[src/rtl/sram_drain_burst_sequencer.sv]
`default_nettype none
// ============================================================================
// Module   : sram_drain_burst_sequencer
// Purpose  : Splits a transfer descriptor (total beats) into bursts of at most
//            an effective burst limit. For each burst it waits until the SRAM
//            controller reports enough drainable beats, reserves them with a
//            one-cycle drain pulse, issues an AW-style burst command and then
//            forwards exactly that many beats from the controller read port to
//            a W-style output, flagging the final beat with w_last.
// Ports    : clk, rst_n                  - clock, synchronous active-low reset
//            desc_valid/ready/beats      - descriptor handshake and length
//            cfg_max_burst               - requested burst length (latched)
//            drain_data_avail            - beats available upstream
//            drain_req/drain_size        - one-cycle reservation pulse + size
//            sram_valid/ready/data       - beat stream from controller
//            aw_valid/ready/len          - burst command (len = beats - 1)
//            w_valid/ready/data/last     - beat stream to write engine
//            done, busy                  - completion pulse, non-idle status
// Revision : 1.0 - initial release
// ============================================================================
module sram_drain_burst_sequencer #(
  parameter int DATA_WIDTH      = 512,
  parameter int SRAM_DEPTH      = 512,
  parameter int SEG_COUNT_WIDTH = $clog2(SRAM_DEPTH) + 1,
  parameter int MAX_BURST       = 16
) (
  input  logic                       clk,
  input  logic                       rst_n,
  input  logic                       desc_valid,
  output logic                       desc_ready,
  input  logic [31:0]                desc_beats,
  input  logic [7:0]                 cfg_max_burst,
  input  logic [SEG_COUNT_WIDTH-1:0] drain_data_avail,
  output logic                       drain_req,
  output logic [7:0]                 drain_size,
  input  logic                       sram_valid,
  output logic                       sram_ready,
  input  logic [DATA_WIDTH-1:0]      sram_data,
  output logic                       aw_valid,
  input  logic                       aw_ready,
  output logic [7:0]                 aw_len,
  output logic                       w_valid,
  input  logic                       w_ready,
  output logic [DATA_WIDTH-1:0]      w_data,
  output logic                       w_last,
  output logic                       done,
  output logic                       busy
);

  localparam logic [1:0] c_st_idle  = 2'd0;
  localparam logic [1:0] c_st_check = 2'd1;
  localparam logic [1:0] c_st_addr  = 2'd2;
  localparam logic [1:0] c_st_data  = 2'd3;

  localparam logic [7:0] c_max_burst = 8'(MAX_BURST);

  logic [1:0]  state_q,      state_d;
  logic [31:0] remaining_q,  remaining_d;
  logic [7:0]  lim_q,        lim_d;
  logic [7:0]  burst_q,      burst_d;
  logic [7:0]  beat_cnt_q,   beat_cnt_d;
  logic        drain_req_q,  drain_req_d;
  logic [7:0]  drain_size_q, drain_size_d;
  logic        done_q,       done_d;

  logic [7:0]  lim_sel;
  logic [7:0]  burst_calc;
  logic [31:0] avail_ext;
  logic        avail_ok;
  logic        beat_hs;
  logic        last_beat;

  // Effective limit: zero means single-beat bursts, oversize clamps to MAX_BURST.
  always_comb begin
    lim_sel = cfg_max_burst;
    if (cfg_max_burst == 8'd0) begin
      lim_sel = 8'd1;
    end else if (cfg_max_burst > c_max_burst) begin
      lim_sel = c_max_burst;
    end
  end

  // Next burst size is min(remaining, lim); the compare against the
  // upstream count is done at full 32-bit width so large remainders are safe.
  always_comb begin
    burst_calc = lim_q;
    if (remaining_q < {24'd0, lim_q}) begin
      burst_calc = remaining_q[7:0];
    end
  end

  assign avail_ext = 32'(drain_data_avail);
  assign avail_ok  = avail_ext >= {24'd0, burst_calc};
  assign beat_hs   = (state_q == c_st_data) && sram_valid && w_ready;
  assign last_beat = (beat_cnt_q == (burst_q - 8'd1));

  always_comb begin
    state_d      = state_q;
    remaining_d  = remaining_q;
    lim_d        = lim_q;
    burst_d      = burst_q;
    beat_cnt_d   = beat_cnt_q;
    drain_req_d  = 1'b0;
    drain_size_d = 8'd0;
    done_d       = 1'b0;

    case (state_q)
      c_st_idle: begin
        if (desc_valid) begin
          lim_d = lim_sel;
          if (desc_beats == 32'd0) begin
            done_d = 1'b1;
          end else begin
            remaining_d = desc_beats;
            state_d     = c_st_check;
          end
        end
      end

      c_st_check: begin
        // Reservation is registered so drain_req lines up with the first ADDR cycle.
        if (avail_ok) begin
          burst_d      = burst_calc;
          drain_req_d  = 1'b1;
          drain_size_d = burst_calc;
          state_d      = c_st_addr;
        end
      end

      c_st_addr: begin
        if (aw_ready) begin
          beat_cnt_d = 8'd0;
          state_d    = c_st_data;
        end
      end

      c_st_data: begin
        if (beat_hs) begin
          beat_cnt_d = beat_cnt_q + 8'd1;
          if (last_beat) begin
            remaining_d = remaining_q - {24'd0, burst_q};
            if (remaining_q == {24'd0, burst_q}) begin
              done_d  = 1'b1;
              state_d = c_st_idle;
            end else begin
              state_d = c_st_check;
            end
          end
        end
      end

      default: begin
        state_d = c_st_idle;
      end
    endcase
  end

  always_ff @(posedge clk) begin
    if (!rst_n) begin
      state_q      <= c_st_idle;
      remaining_q  <= 32'd0;
      lim_q        <= 8'd0;
      burst_q      <= 8'd0;
      beat_cnt_q   <= 8'd0;
      drain_req_q  <= 1'b0;
      drain_size_q <= 8'd0;
      done_q       <= 1'b0;
    end else begin
      state_q      <= state_d;
      remaining_q  <= remaining_d;
      lim_q        <= lim_d;
      burst_q      <= burst_d;
      beat_cnt_q   <= beat_cnt_d;
      drain_req_q  <= drain_req_d;
      drain_size_q <= drain_size_d;
      done_q       <= done_d;
    end
  end

  assign desc_ready = (state_q == c_st_idle);
  assign busy       = (state_q != c_st_idle);
  assign drain_req  = drain_req_q;
  assign drain_size = drain_size_q;
  assign done       = done_q;

  assign aw_valid   = (state_q == c_st_addr);
  assign aw_len     = (state_q == c_st_addr) ? (burst_q - 8'd1) : 8'd0;

  // Beats pass straight through while in DATA; everything is quiet elsewhere.
  assign w_valid    = (state_q == c_st_data) && sram_valid;
  assign sram_ready = (state_q == c_st_data) && w_ready;
  assign w_data     = (state_q == c_st_data) ? sram_data : '0;
  assign w_last     = (state_q == c_st_data) && last_beat;

endmodule
`default_nettype wire

[config.mk]
export PLATFORM = asap7
export DESIGN_NAME = sram_drain_burst_sequencer
export DESIGN_NICKNAME = d
export VERILOG_FILES = /design/src/rtl/sram_drain_burst_sequencer.sv
export SDC_FILE = /design/constraint.sdc
export NUM_CORES = 1
export LEC_CHECK = 0
export ABC_AREA = 1
export BUFFER_PORTS_ARGS = -buffer_cell BUFx2_ASAP7_75t_R
export CAP_MARGIN = 30
export CORE_AREA = 1 1 36.4 36.6
export CORNER = WC
export DETAILED_ROUTE_END_ITERATION = 16
export DIE_AREA = 0 0 37.4 37.6
export GPL_TIMING_DRIVEN = 0
export SLEW_MARGIN = 20
export SYNTH_ARGS = -nofsm -noshare
export SYNTH_HDL_FRONTEND = slang
export SYNTH_SLANG_ARGS = --single-unit
export TNS_END_PERCENT = 1
[constraint.sdc]
# times in ps, capacitances in fF
create_clock -name clk -period 930 [get_ports clk]
set_clock_uncertainty 20 [all_clocks]
set_input_delay 46.5 -clock clk [delete_from_list [all_inputs] [get_ports clk]]
set_output_delay 46.5 -clock clk [all_outputs]
set_load 1 [all_outputs]
==> reports/summary.txt, run 1 <==
======================================================================================================
Result of the run                                                                         finished clean
Clk sink count                                                                                      65
Dpl cell area                                                                              224.2 sq um
Crit Path Max Fanout                                                                                 6
Number of fillers in the final layout                                                            5,628
Yosys top cell by area                                                                    AND2x2_ASAP7_75t_R
Total core area                                                                             1251 sq um
Setup-failing EPs final                                                                              0
Antenna Cells                                                                                        0
Top cell type's share of synthesized area                                                       35.69%
Cell area after layout                                                                     226.7 sq um
Main synth FF type                                                                        DFFHQNx1_ASAP7_75t_R
Post-cts repair resize count                                                                         0
Buffer and inverter count on the worst path                                                          1
Area added between synthesis and finish                                                         69.04%
Hold buffers post-CTS                                                                                0
Number of cells on the worst reg-to-reg path                                                        14
Total congestion overflow after global routing                                                       0
Overall global routing resource usage                                                           14.66%
Chain of cells forming the critical path                                                  INVx1 -> NOR2x1 -> FAx1 -> NAND2x1 -> AOI21x1 -> NAND2x1 -> NAND3x1 -> NOR2x1 -> AND2x2 -> NAND2x1 -> XOR2x2 -> OAI21x1 -> NAND2x1 -> AOI21x1
Slowest stage cell on the critical path                                                   DFFHQNx1_ASAP7_75t_R
Routed WL per cell                                                                            6.501 um
Post-CTS setup buffer count                                                                          0
Num CTS Buffers                                                                                      9
Final hold violation count                                                                           0
First-pass GRT wire length                                                                   20,840 um
Synthesized area                                                                           134.1 sq um
Top area cells in the synthesized netlist                                                 AND2x2_ASAP7_75t_R, DFFHQNx1_ASAP7_75t_R, NOR2x1_ASAP7_75t_R, NAND2x1_ASAP7_75t_R, AOI21x1_ASAP7_75t_R
Via/cell ratio                                                                                   6.826
Endpoint kind of the worst setup timing path                                                      flop
Drt pass-1 iters                                                                                     5
Worst IR drop on VDD                                                                          878.7 uV
Mean instance size in the synthesized netlist                                             0.1024 sq um
WP depth                                                                                            14
Setup repair after global routing missed its margin                                              false
Final weighted congestion in routability-driven placement                                       0.7282
Number of I/O pins                                                                               1,104
Syn Inst Count                                                                                   1,309
Input/output buffers                                                                             1,103
Worst setup path class                                                                         reg2reg
Initial core utilization                                                                        10.72%
Placed wire-length estimate after detailed placement                                         17,010 um
Required time reported for the critical path endpoint                                           965 ps
Total negative slack                                                                              0 ps
Final wirelength                                                                             17,930 um
Clock transition at the register clock pins on the worst setup and hold paths after CTS          25 ps
Count of max-cap constraint violations                                                               0
Number of pins with negative max-slew slack in the final report                                      0
DR vias                                                                                         18,826
Period Utilization, post-route                                                                  78.87%
Critical Path Start Type                                                                          flop
Register area share after synthesis                                                             14.14%
Final-layout worst hold slack                                                                 3.812 ps
Share of cells above drive strength 1                                                           77.04%
Leakage power of the design                                                                   3.917 uW
Number of DRC violations after detailed-routing iteration 0                                        214
Final antenna-violating net count                                                                    0
Minimum clock period after layout                                                             733.5 ps
Arrival time of data at the critical path endpoint                                              769 ps
Max-slew headroom at the worst pin                                                              45.58%
Final std cells w/o fill                                                                         2,758
Most repeated cell in the gate-level netlist after synthesis                              AND2x2_ASAP7_75t_R
Startpoint of the worst register-to-register path                                         remaining_q[0]
Maximum number of pins on one net before global-route repair                                        13
WHS Path Cells                                                                                       3
Number of global-route vias before repair                                                       16,224
Warnings from Yosys                                                                                  1
Count of unique library cells instantiated by Yosys                                                 43
Final net count                                                                                  2,994
Clock tree root buffer cell                                                               BUFx8_ASAP7_75t_R
Inst Count DP                                                                                    2,742
Clock tree from TritonCTS                                                                        built
Launching element of the worst setup path                                                 remaining_q[0]
Top Family by Delay on Critical Path                                                      simple AND/OR/NAND/NOR gates
Cell repeated most along the worst path                                                   NAND2x1_ASAP7_75t_R
Highest clock rate                                                                            1363 MHz
Width of the die                                                                              37.40 um
Leading post-synthesis cells by instance count                                            AND2x2_ASAP7_75t_R, NOR2x1_ASAP7_75t_R, INVx1_ASAP7_75t_R, NAND2x1_ASAP7_75t_R, BUFx2_ASAP7_75t_R
Clock H-tree levels                                                                                  3
Actual slew at the worst max-slew pin                                                         174.1 ps
Crit path largest cell delay                                                                    110 ps
Number of storage elements in the synthesis netlist                                                 65
Later-pin clock latency in the skew report                                                       81 ps
Maximum clock insertion buffer count                                                                 2
DRC errors left                                                                                      0
DIE AREA                                                                                    1406 sq um
Worst min-delay path class                                                                      in2reg
Share of synthesized registers carrying an async set or reset                                       0%
Hold Path Origin                                                                          cfg_max_burst[1]
Number of placement rows                                                                           131
Die height                                                                                    37.60 um
PwrDens                                                                                   1799 nW/um^2
======================================================================================================
[flip-flops by register name (all words and copies together), names as in the netlist]
name         count
remaining_q     32
beat_cnt_q       8
burst_q          8
drain_size       8
lim_q            5
state_q          2
done             1
drain_req        1
[layer usage]
layer	wire, um	track usage, %	up-vias
M3	5342	19.10	2244
M7	0	0	-
M1	-	-	6277
M2	5394	24.71	9568
M4	5261	22.72	691
M5	1766	8.013	36
M6	163	1.114	10
[cell usage in the layout (no fill, tap or decap), types with 8 or more instances in the layout]
| cell | n |
|---|---|
| NOR2x2_ASAP7_75t_R | 9 |
| NAND3x1_ASAP7_75t_R | 11 |
| OAI21x1_ASAP7_75t_R | 39 |
| NAND2x1_ASAP7_75t_R | 77 |
| BUFx2_ASAP7_75t_R | 1177 |
| AOI211x1_ASAP7_75t_R | 12 |
| AND3x1_ASAP7_75t_R | 24 |
| NAND2x2_ASAP7_75t_R | 25 |
| XNOR2x2_ASAP7_75t_R | 13 |
| INVx2_ASAP7_75t_R | 10 |
| AOI21x1_ASAP7_75t_R | 56 |
| NOR2x1_ASAP7_75t_R | 96 |
| INVx1_ASAP7_75t_R | 90 |
| AND2x2_ASAP7_75t_R | 547 |
| DFFHQNx1_ASAP7_75t_R | 65 |
| BUFx8_ASAP7_75t_R | 12 |
| OA21x2_ASAP7_75t_R | 31 |
| XOR2x2_ASAP7_75t_R | 16 |
| AND4x1_ASAP7_75t_R | 8 |
| AO21x1_ASAP7_75t_R | 49 |
[worst reg2reg max path, delay by kind of cell (launching register included)]
| kind | cells | stage delay (ps) |
|---|---|---|
| adders and majority gates | 1 | 56 |
| AOI/OAI and AO/OA | 3 | 71 |
| buffers and inverters | 1 | 56 |
| and+or+nand+nor | 8 | 345 |
| DFF | 1 | 110 |
| xor gates and xnor gates | 1 | 54 |
[path summary, 6_finish.rpt]
path	endpoint	slack [ps]
max	remaining_q[23]	197
min reg2reg	burst_q[7]	74
min	lim_q[1]	4
max reg2reg	remaining_q[23]	197
[report_power, final]
part / internal [uW] / switching (uW) / total, uW
clock network: 37.1 / 29.6 / 66.8
registers: 73.3 / 7.42 / 80.9
logic: 119 / 137 / 260
[final cells by class]
class | instances | area (sq um) | area share, %
multi-input combinational | 1051 | 103.0 | 45.44
timing repair buffer | 1103 | 80.41 | 35.47
sequential | 65 | 18.95 | 8.362
tap | 328 | 9.564 | 4.219
buffer | 87 | 7.159 | 3.158
inverter | 105 | 4.928 | 2.174
clock buffer | 11 | 2.085 | 0.9198
clock inverter | 5 | 0.4374 | 0.1930
tie | 3 | 0.1312 | 0.05789
[cells by family (layout without fill, tap and decap cells)]
logic type	Yosys count	after routing	synth area share [%]
AO/OA/AOI/OAI	199	199	16.59
XOR/XNOR	29	29	3.469
adder cells (fa/ha/maj)	4	4	0.4458
buffers and inverters	192	1311	9.014
flip-flops	65	65	14.14
other	1	3	0.03262
AND/OR/NAND/NOR	819	819	56.31
[stage by stage]
| step | util (%) | power, uW | setup WS [ps] |
|---|---|---|---|
| final | 18.12 | 407.7 | 196.5 |
| after global placement | 17.92 | 343.3 | 219.8 |
| after global routing | 18.12 | 423.1 | 177.2 |
| after detailed placement | 17.92 | 343.8 | 214.8 |
| after CTS | 18.12 | 410.1 | 210.6 |
| after floorplan | - | 229.1 | 295.7 |
(Power assumes the default switching activity.)
==> inputs of run 2 (changes only) <==
--- a/config.mk
+++ b/config.mk
@@ -8,10 +8,10 @@
 export ABC_AREA = 1
 export BUFFER_PORTS_ARGS = -buffer_cell BUFx2_ASAP7_75t_R
 export CAP_MARGIN = 30
-export CORE_AREA = 1 1 36.4 36.6
+export CORE_AREA = 1 1 36.5 36.7
 export CORNER = WC
 export DETAILED_ROUTE_END_ITERATION = 16
-export DIE_AREA = 0 0 37.4 37.6
+export DIE_AREA = 0 0 37.5 37.7
 export GPL_TIMING_DRIVEN = 0
 export SLEW_MARGIN = 20
 export SYNTH_ARGS = -nofsm -noshare
==> constraint.sdc (replaced) <==
# times in ps, capacitances in fF
create_clock -name clk -period 640 [get_ports clk]
set_clock_uncertainty 20 [all_clocks]
set_input_delay 32 -clock clk [delete_from_list [all_inputs] [get_ports clk]]
set_output_delay 32 -clock clk [all_outputs]
set_load 1 [all_outputs]
==> run 2 against run 1 <==
  * Total power increased by 45%
  * Flip-flop and latch count unchanged
  * Sequential share of layout area decreased by 0.15 points
  * First-iteration DRC count decreased by 6.5%
  * Utilization increased by 0.32 points
  * Combinational power increased by 49%
  * Fmax increased by 16%
  * Global-route usage decreased by 0.96 points
  * Critical path depth increased by 3
  * Clock power increased by 32%
  * Setup slack got worse by 190 ps
  * Register-to-register slack got worse by 190 ps
  * Largest cell class unchanged
==> reports/summary.txt, run 2 (synthesized netlist as in run 1, its figures left out) <==
======================================================================================================
Result of the run                                                                         finished clean   unchanged
Most common cell after layout, fill and taps aside                                        BUFx2_ASAP7_75t_R   unchanged
Final hold violation count                                                                           0   unchanged
Total negative slack                                                                              0 ps   unchanged
Max-slew headroom at the worst pin                                                              62.40%   was 45.58%
Count of max-cap constraint violations                                                               0   unchanged
Clock tree from TritonCTS                                                                        built   unchanged
Area used by multi-input combinational logic                                               103.3 sq um   was 103.0 sq um
Area added between synthesis and finish                                                         72.31%   was 69.04%
Clk sink count                                                                                      65   unchanged
Overall global routing resource usage                                                           13.70%   was 14.66%
Clock tree root buffer cell                                                               BUFx8_ASAP7_75t_R   unchanged
Int Pwr                                                                                       334.5 uW   was 229.7 uW
DRC errors left                                                                                      0   unchanged
Worst setup path class                                                                         reg2reg   unchanged
Worst min-delay path class                                                                      in2reg   unchanged
NetSw                                                                                         253.7 uW   was 174.2 uW
Total core area                                                                             1253 sq um   was 1251 sq um
Routed length on M2                                                                            5119 um   was 5394 um
DR vias                                                                                         18,966   was 18,826
Clock Power Share                                                                                14.8%   was 16.4%
Initial core utilization                                                                        10.70%   was 10.72%
Length of routed M3 wiring                                                                     5108 um   was 5342 um
Period Utilization, post-route                                                                  98.59%   was 78.87%
M4 wire length                                                                                 4891 um   was 5261 um
Maximum number of pins on one net before global-route repair                                        13   unchanged
Routed WL per cell                                                                            6.032 um   was 6.501 um
Setup-failing EPs final                                                                              0   unchanged
Crit Path Max Fanout                                                                                 7   was 6
Reg with most FFs                                                                          remaining_q   unchanged
Leakage power of the design                                                                   4.001 uW   was 3.917 uW
Number of flip-flops under the largest register name                                                32   unchanged
Net Sw Frac                                                                                     42.84%   was 42.72%
Final wirelength                                                                             16,930 um   was 17,930 um
Chain of cells forming the critical path                                                  BUFx12f -> NAND2x2 -> NOR2x2 -> AND2x4 -> NAND2x2 -> NOR2x2 -> AOI21x1 -> INVx2 -> NAND3x1 -> NAND2x1 -> NOR2x1 -> AOI21x1 -> NOR2x2 -> INVx4 -> BUFx6f -> AOI21x1 -> OA21x2   was INVx1 -> NOR2x1 -> FAx1 -> NAND2x1 -> AOI21x1 -> NAND2x1 -> NAND3x1 -> NOR2x1 -> AND2x2 -> NAND2x1 -> XOR2x2 -> OAI21x1 -> NAND2x1 -> AOI21x1
Later-pin clock latency in the skew report                                                       81 ps   about the same
Minimum clock period after layout                                                             631.0 ps   was 733.5 ps
First-pass GRT wire length                                                                   19,880 um   was 20,840 um
Via/cell ratio                                                                                   6.757   was 6.826
Placed wire-length estimate after detailed placement                                         15,970 um   was 17,010 um
Final weighted congestion in routability-driven placement                                       0.7429   was 0.7282
Final-layout worst hold slack                                                                 4.196 ps   was 3.812 ps
Comb power frac                                                                                  65.6%   was 63.8%
Arrival time of data at the critical path endpoint                                              672 ps   was 769 ps
Input/output buffers                                                                             1,103   unchanged
Actual slew at the worst max-slew pin                                                         120.3 ps   was 174.1 ps
Maximum clock insertion buffer count                                                                 2   unchanged
Setup repair after global routing missed its margin                                               true   was false
Crit path largest cell delay                                                                     90 ps   was 110 ps
Commonest non-fill, non-tap cells in the layout                                           BUFx2_ASAP7_75t_R, AND2x2_ASAP7_75t_R, NOR2x1_ASAP7_75t_R, INVx1_ASAP7_75t_R, NAND2x1_ASAP7_75t_R   unchanged
Highest clock rate                                                                            1585 MHz   was 1363 MHz
Share of cells above drive strength 1                                                           77.89%   was 77.04%
FF+latch area                                                                              18.98 sq um   was 18.95 sq um
Number of placement rows                                                                           131   unchanged
Die height                                                                                    37.70 um   was 37.60 um
Worst IR drop on VDD                                                                           1214 uV   was 878.7 uV
PwrDens                                                                                   2563 nW/um^2   was 1799 nW/um^2
Num CTS Buffers                                                                                      9   unchanged
Drt pass-1 iters                                                                                     5   unchanged
Number of global-route vias before repair                                                       16,409   was 16,224
Required time reported for the critical path endpoint                                           681 ps   was 965 ps
Fraction of power consumed by sequential logic                                                   19.6%   was 19.8%
DIE AREA                                                                                    1414 sq um   was 1406 sq um
Number of fillers in the final layout                                                            5,609   was 5,628
Endpoint kind of the worst setup timing path                                                      flop   unchanged
Critical Path Start Type                                                                          flop   unchanged
Total congestion overflow after global routing                                                       0   unchanged
Final net count                                                                                  3,043   was 2,994
Clock H-tree levels                                                                                  3   unchanged
Number of DRC violations after detailed-routing iteration 0                                        200   was 214
Number of I/O pins                                                                               1,104   unchanged
Slowest stage cell on the critical path                                                   DFFHQNx1_ASAP7_75t_R   unchanged
Width of the die                                                                              37.50 um   was 37.40 um
Antenna Cells                                                                                        0   unchanged
Clock transition at the register clock pins on the worst setup and hold paths after CTS          24 ps   was 25 ps
Final antenna-violating net count                                                                    0   unchanged
Number of pins with negative max-slew slack in the final report                                      0   unchanged
======================================================================================================
[run 2: changes by cell type in the layout (fill, tap and decap cells not counted), sizes merged]
cell and change:
BUF +48, INV +1
[run 2: worst paths after layout]
path                            cells after the start         endpoint  slack, ps            from
worst max register to register                     17  remaining_q[13]          9      burst_q[0]
worst min register to register                      1       burst_q[7]         76      burst_q[7]
worst max-delay path                               17  remaining_q[13]          9      burst_q[0]
worst min-delay path                                5  remaining_q[29]          4  desc_beats[29]
[run 2: layout make-up]
type / count / share of cell area [%]
tie cells: 3 / 0.05679
repair buffers: 1152 / 36.49
multi-input cells: 1051 / 44.72
clock inverters: 6 / 0.2146
inverters: 105 / 2.158
well taps: 328 / 4.140
plain buffers: 87 / 3.237
flip-flops and latches: 65 / 8.216
clock buffers: 10 / 0.7699
[run 2: timing repair]
item | 4_1_cts | 5_1_grt
setup endpoints to repair | 191 | 98
pin swaps | 4 | 8
resized for setup | 10 | 10
setup buffers | 5 | 34
hold endpoints to repair | 6 | 4
hold buffers | 6 | 4
[run 2: worst max-delay path, delay by kind of cell, from the launching register on]
family	cells	cell delay (ps)
buf+inv	4	124
compound gates	4	120
simple gates	9	253
flops	1	90
[run 2: layer usage]
metal / share of wire (%) / track usage, %
M3: 30 / 17.76
M7: 0 / 0
M2: 30 / 22.98
M6: 0.71 / 0.8420
M5: 10 / 8.214
M4: 29 / 21.06
[run 2: per-stage QoR]
stage / utilization, % / area, sq um / power, uW / instances / worst slack [ps]
2_1_floorplan: - / 134.2 / 331.8 / 1311 / 5.734
5_1_grt: 18.44 / 231.0 / 614.8 / 2807 / -16.25
3_5_place_dp: 17.89 / 224.2 / 495.1 / 2742 / -76.50
4_1_cts: 18.18 / 227.8 / 586.9 / 2769 / -11.05
6_report: 18.44 / 231.0 / 592.1 / 2807 / 9.018
3_3_place_gp: 17.89 / 224.2 / 494.4 / 2742 / -73.09
[run 2: power groups by stage]
| stage | logic [uW] | registers (uW) | clock network [uW] |
|---|---|---|---|
| after detailed placement | 375 | 120 | 0 |
| after global routing | 406 | 116 | 92.8 |
| after global placement | 374 | 120 | 0 |
| after floorplan | 213 | 119 | 0 |
| after CTS | 381 | 117 | 89.0 |
| final | 388 | 116 | 87.9 |
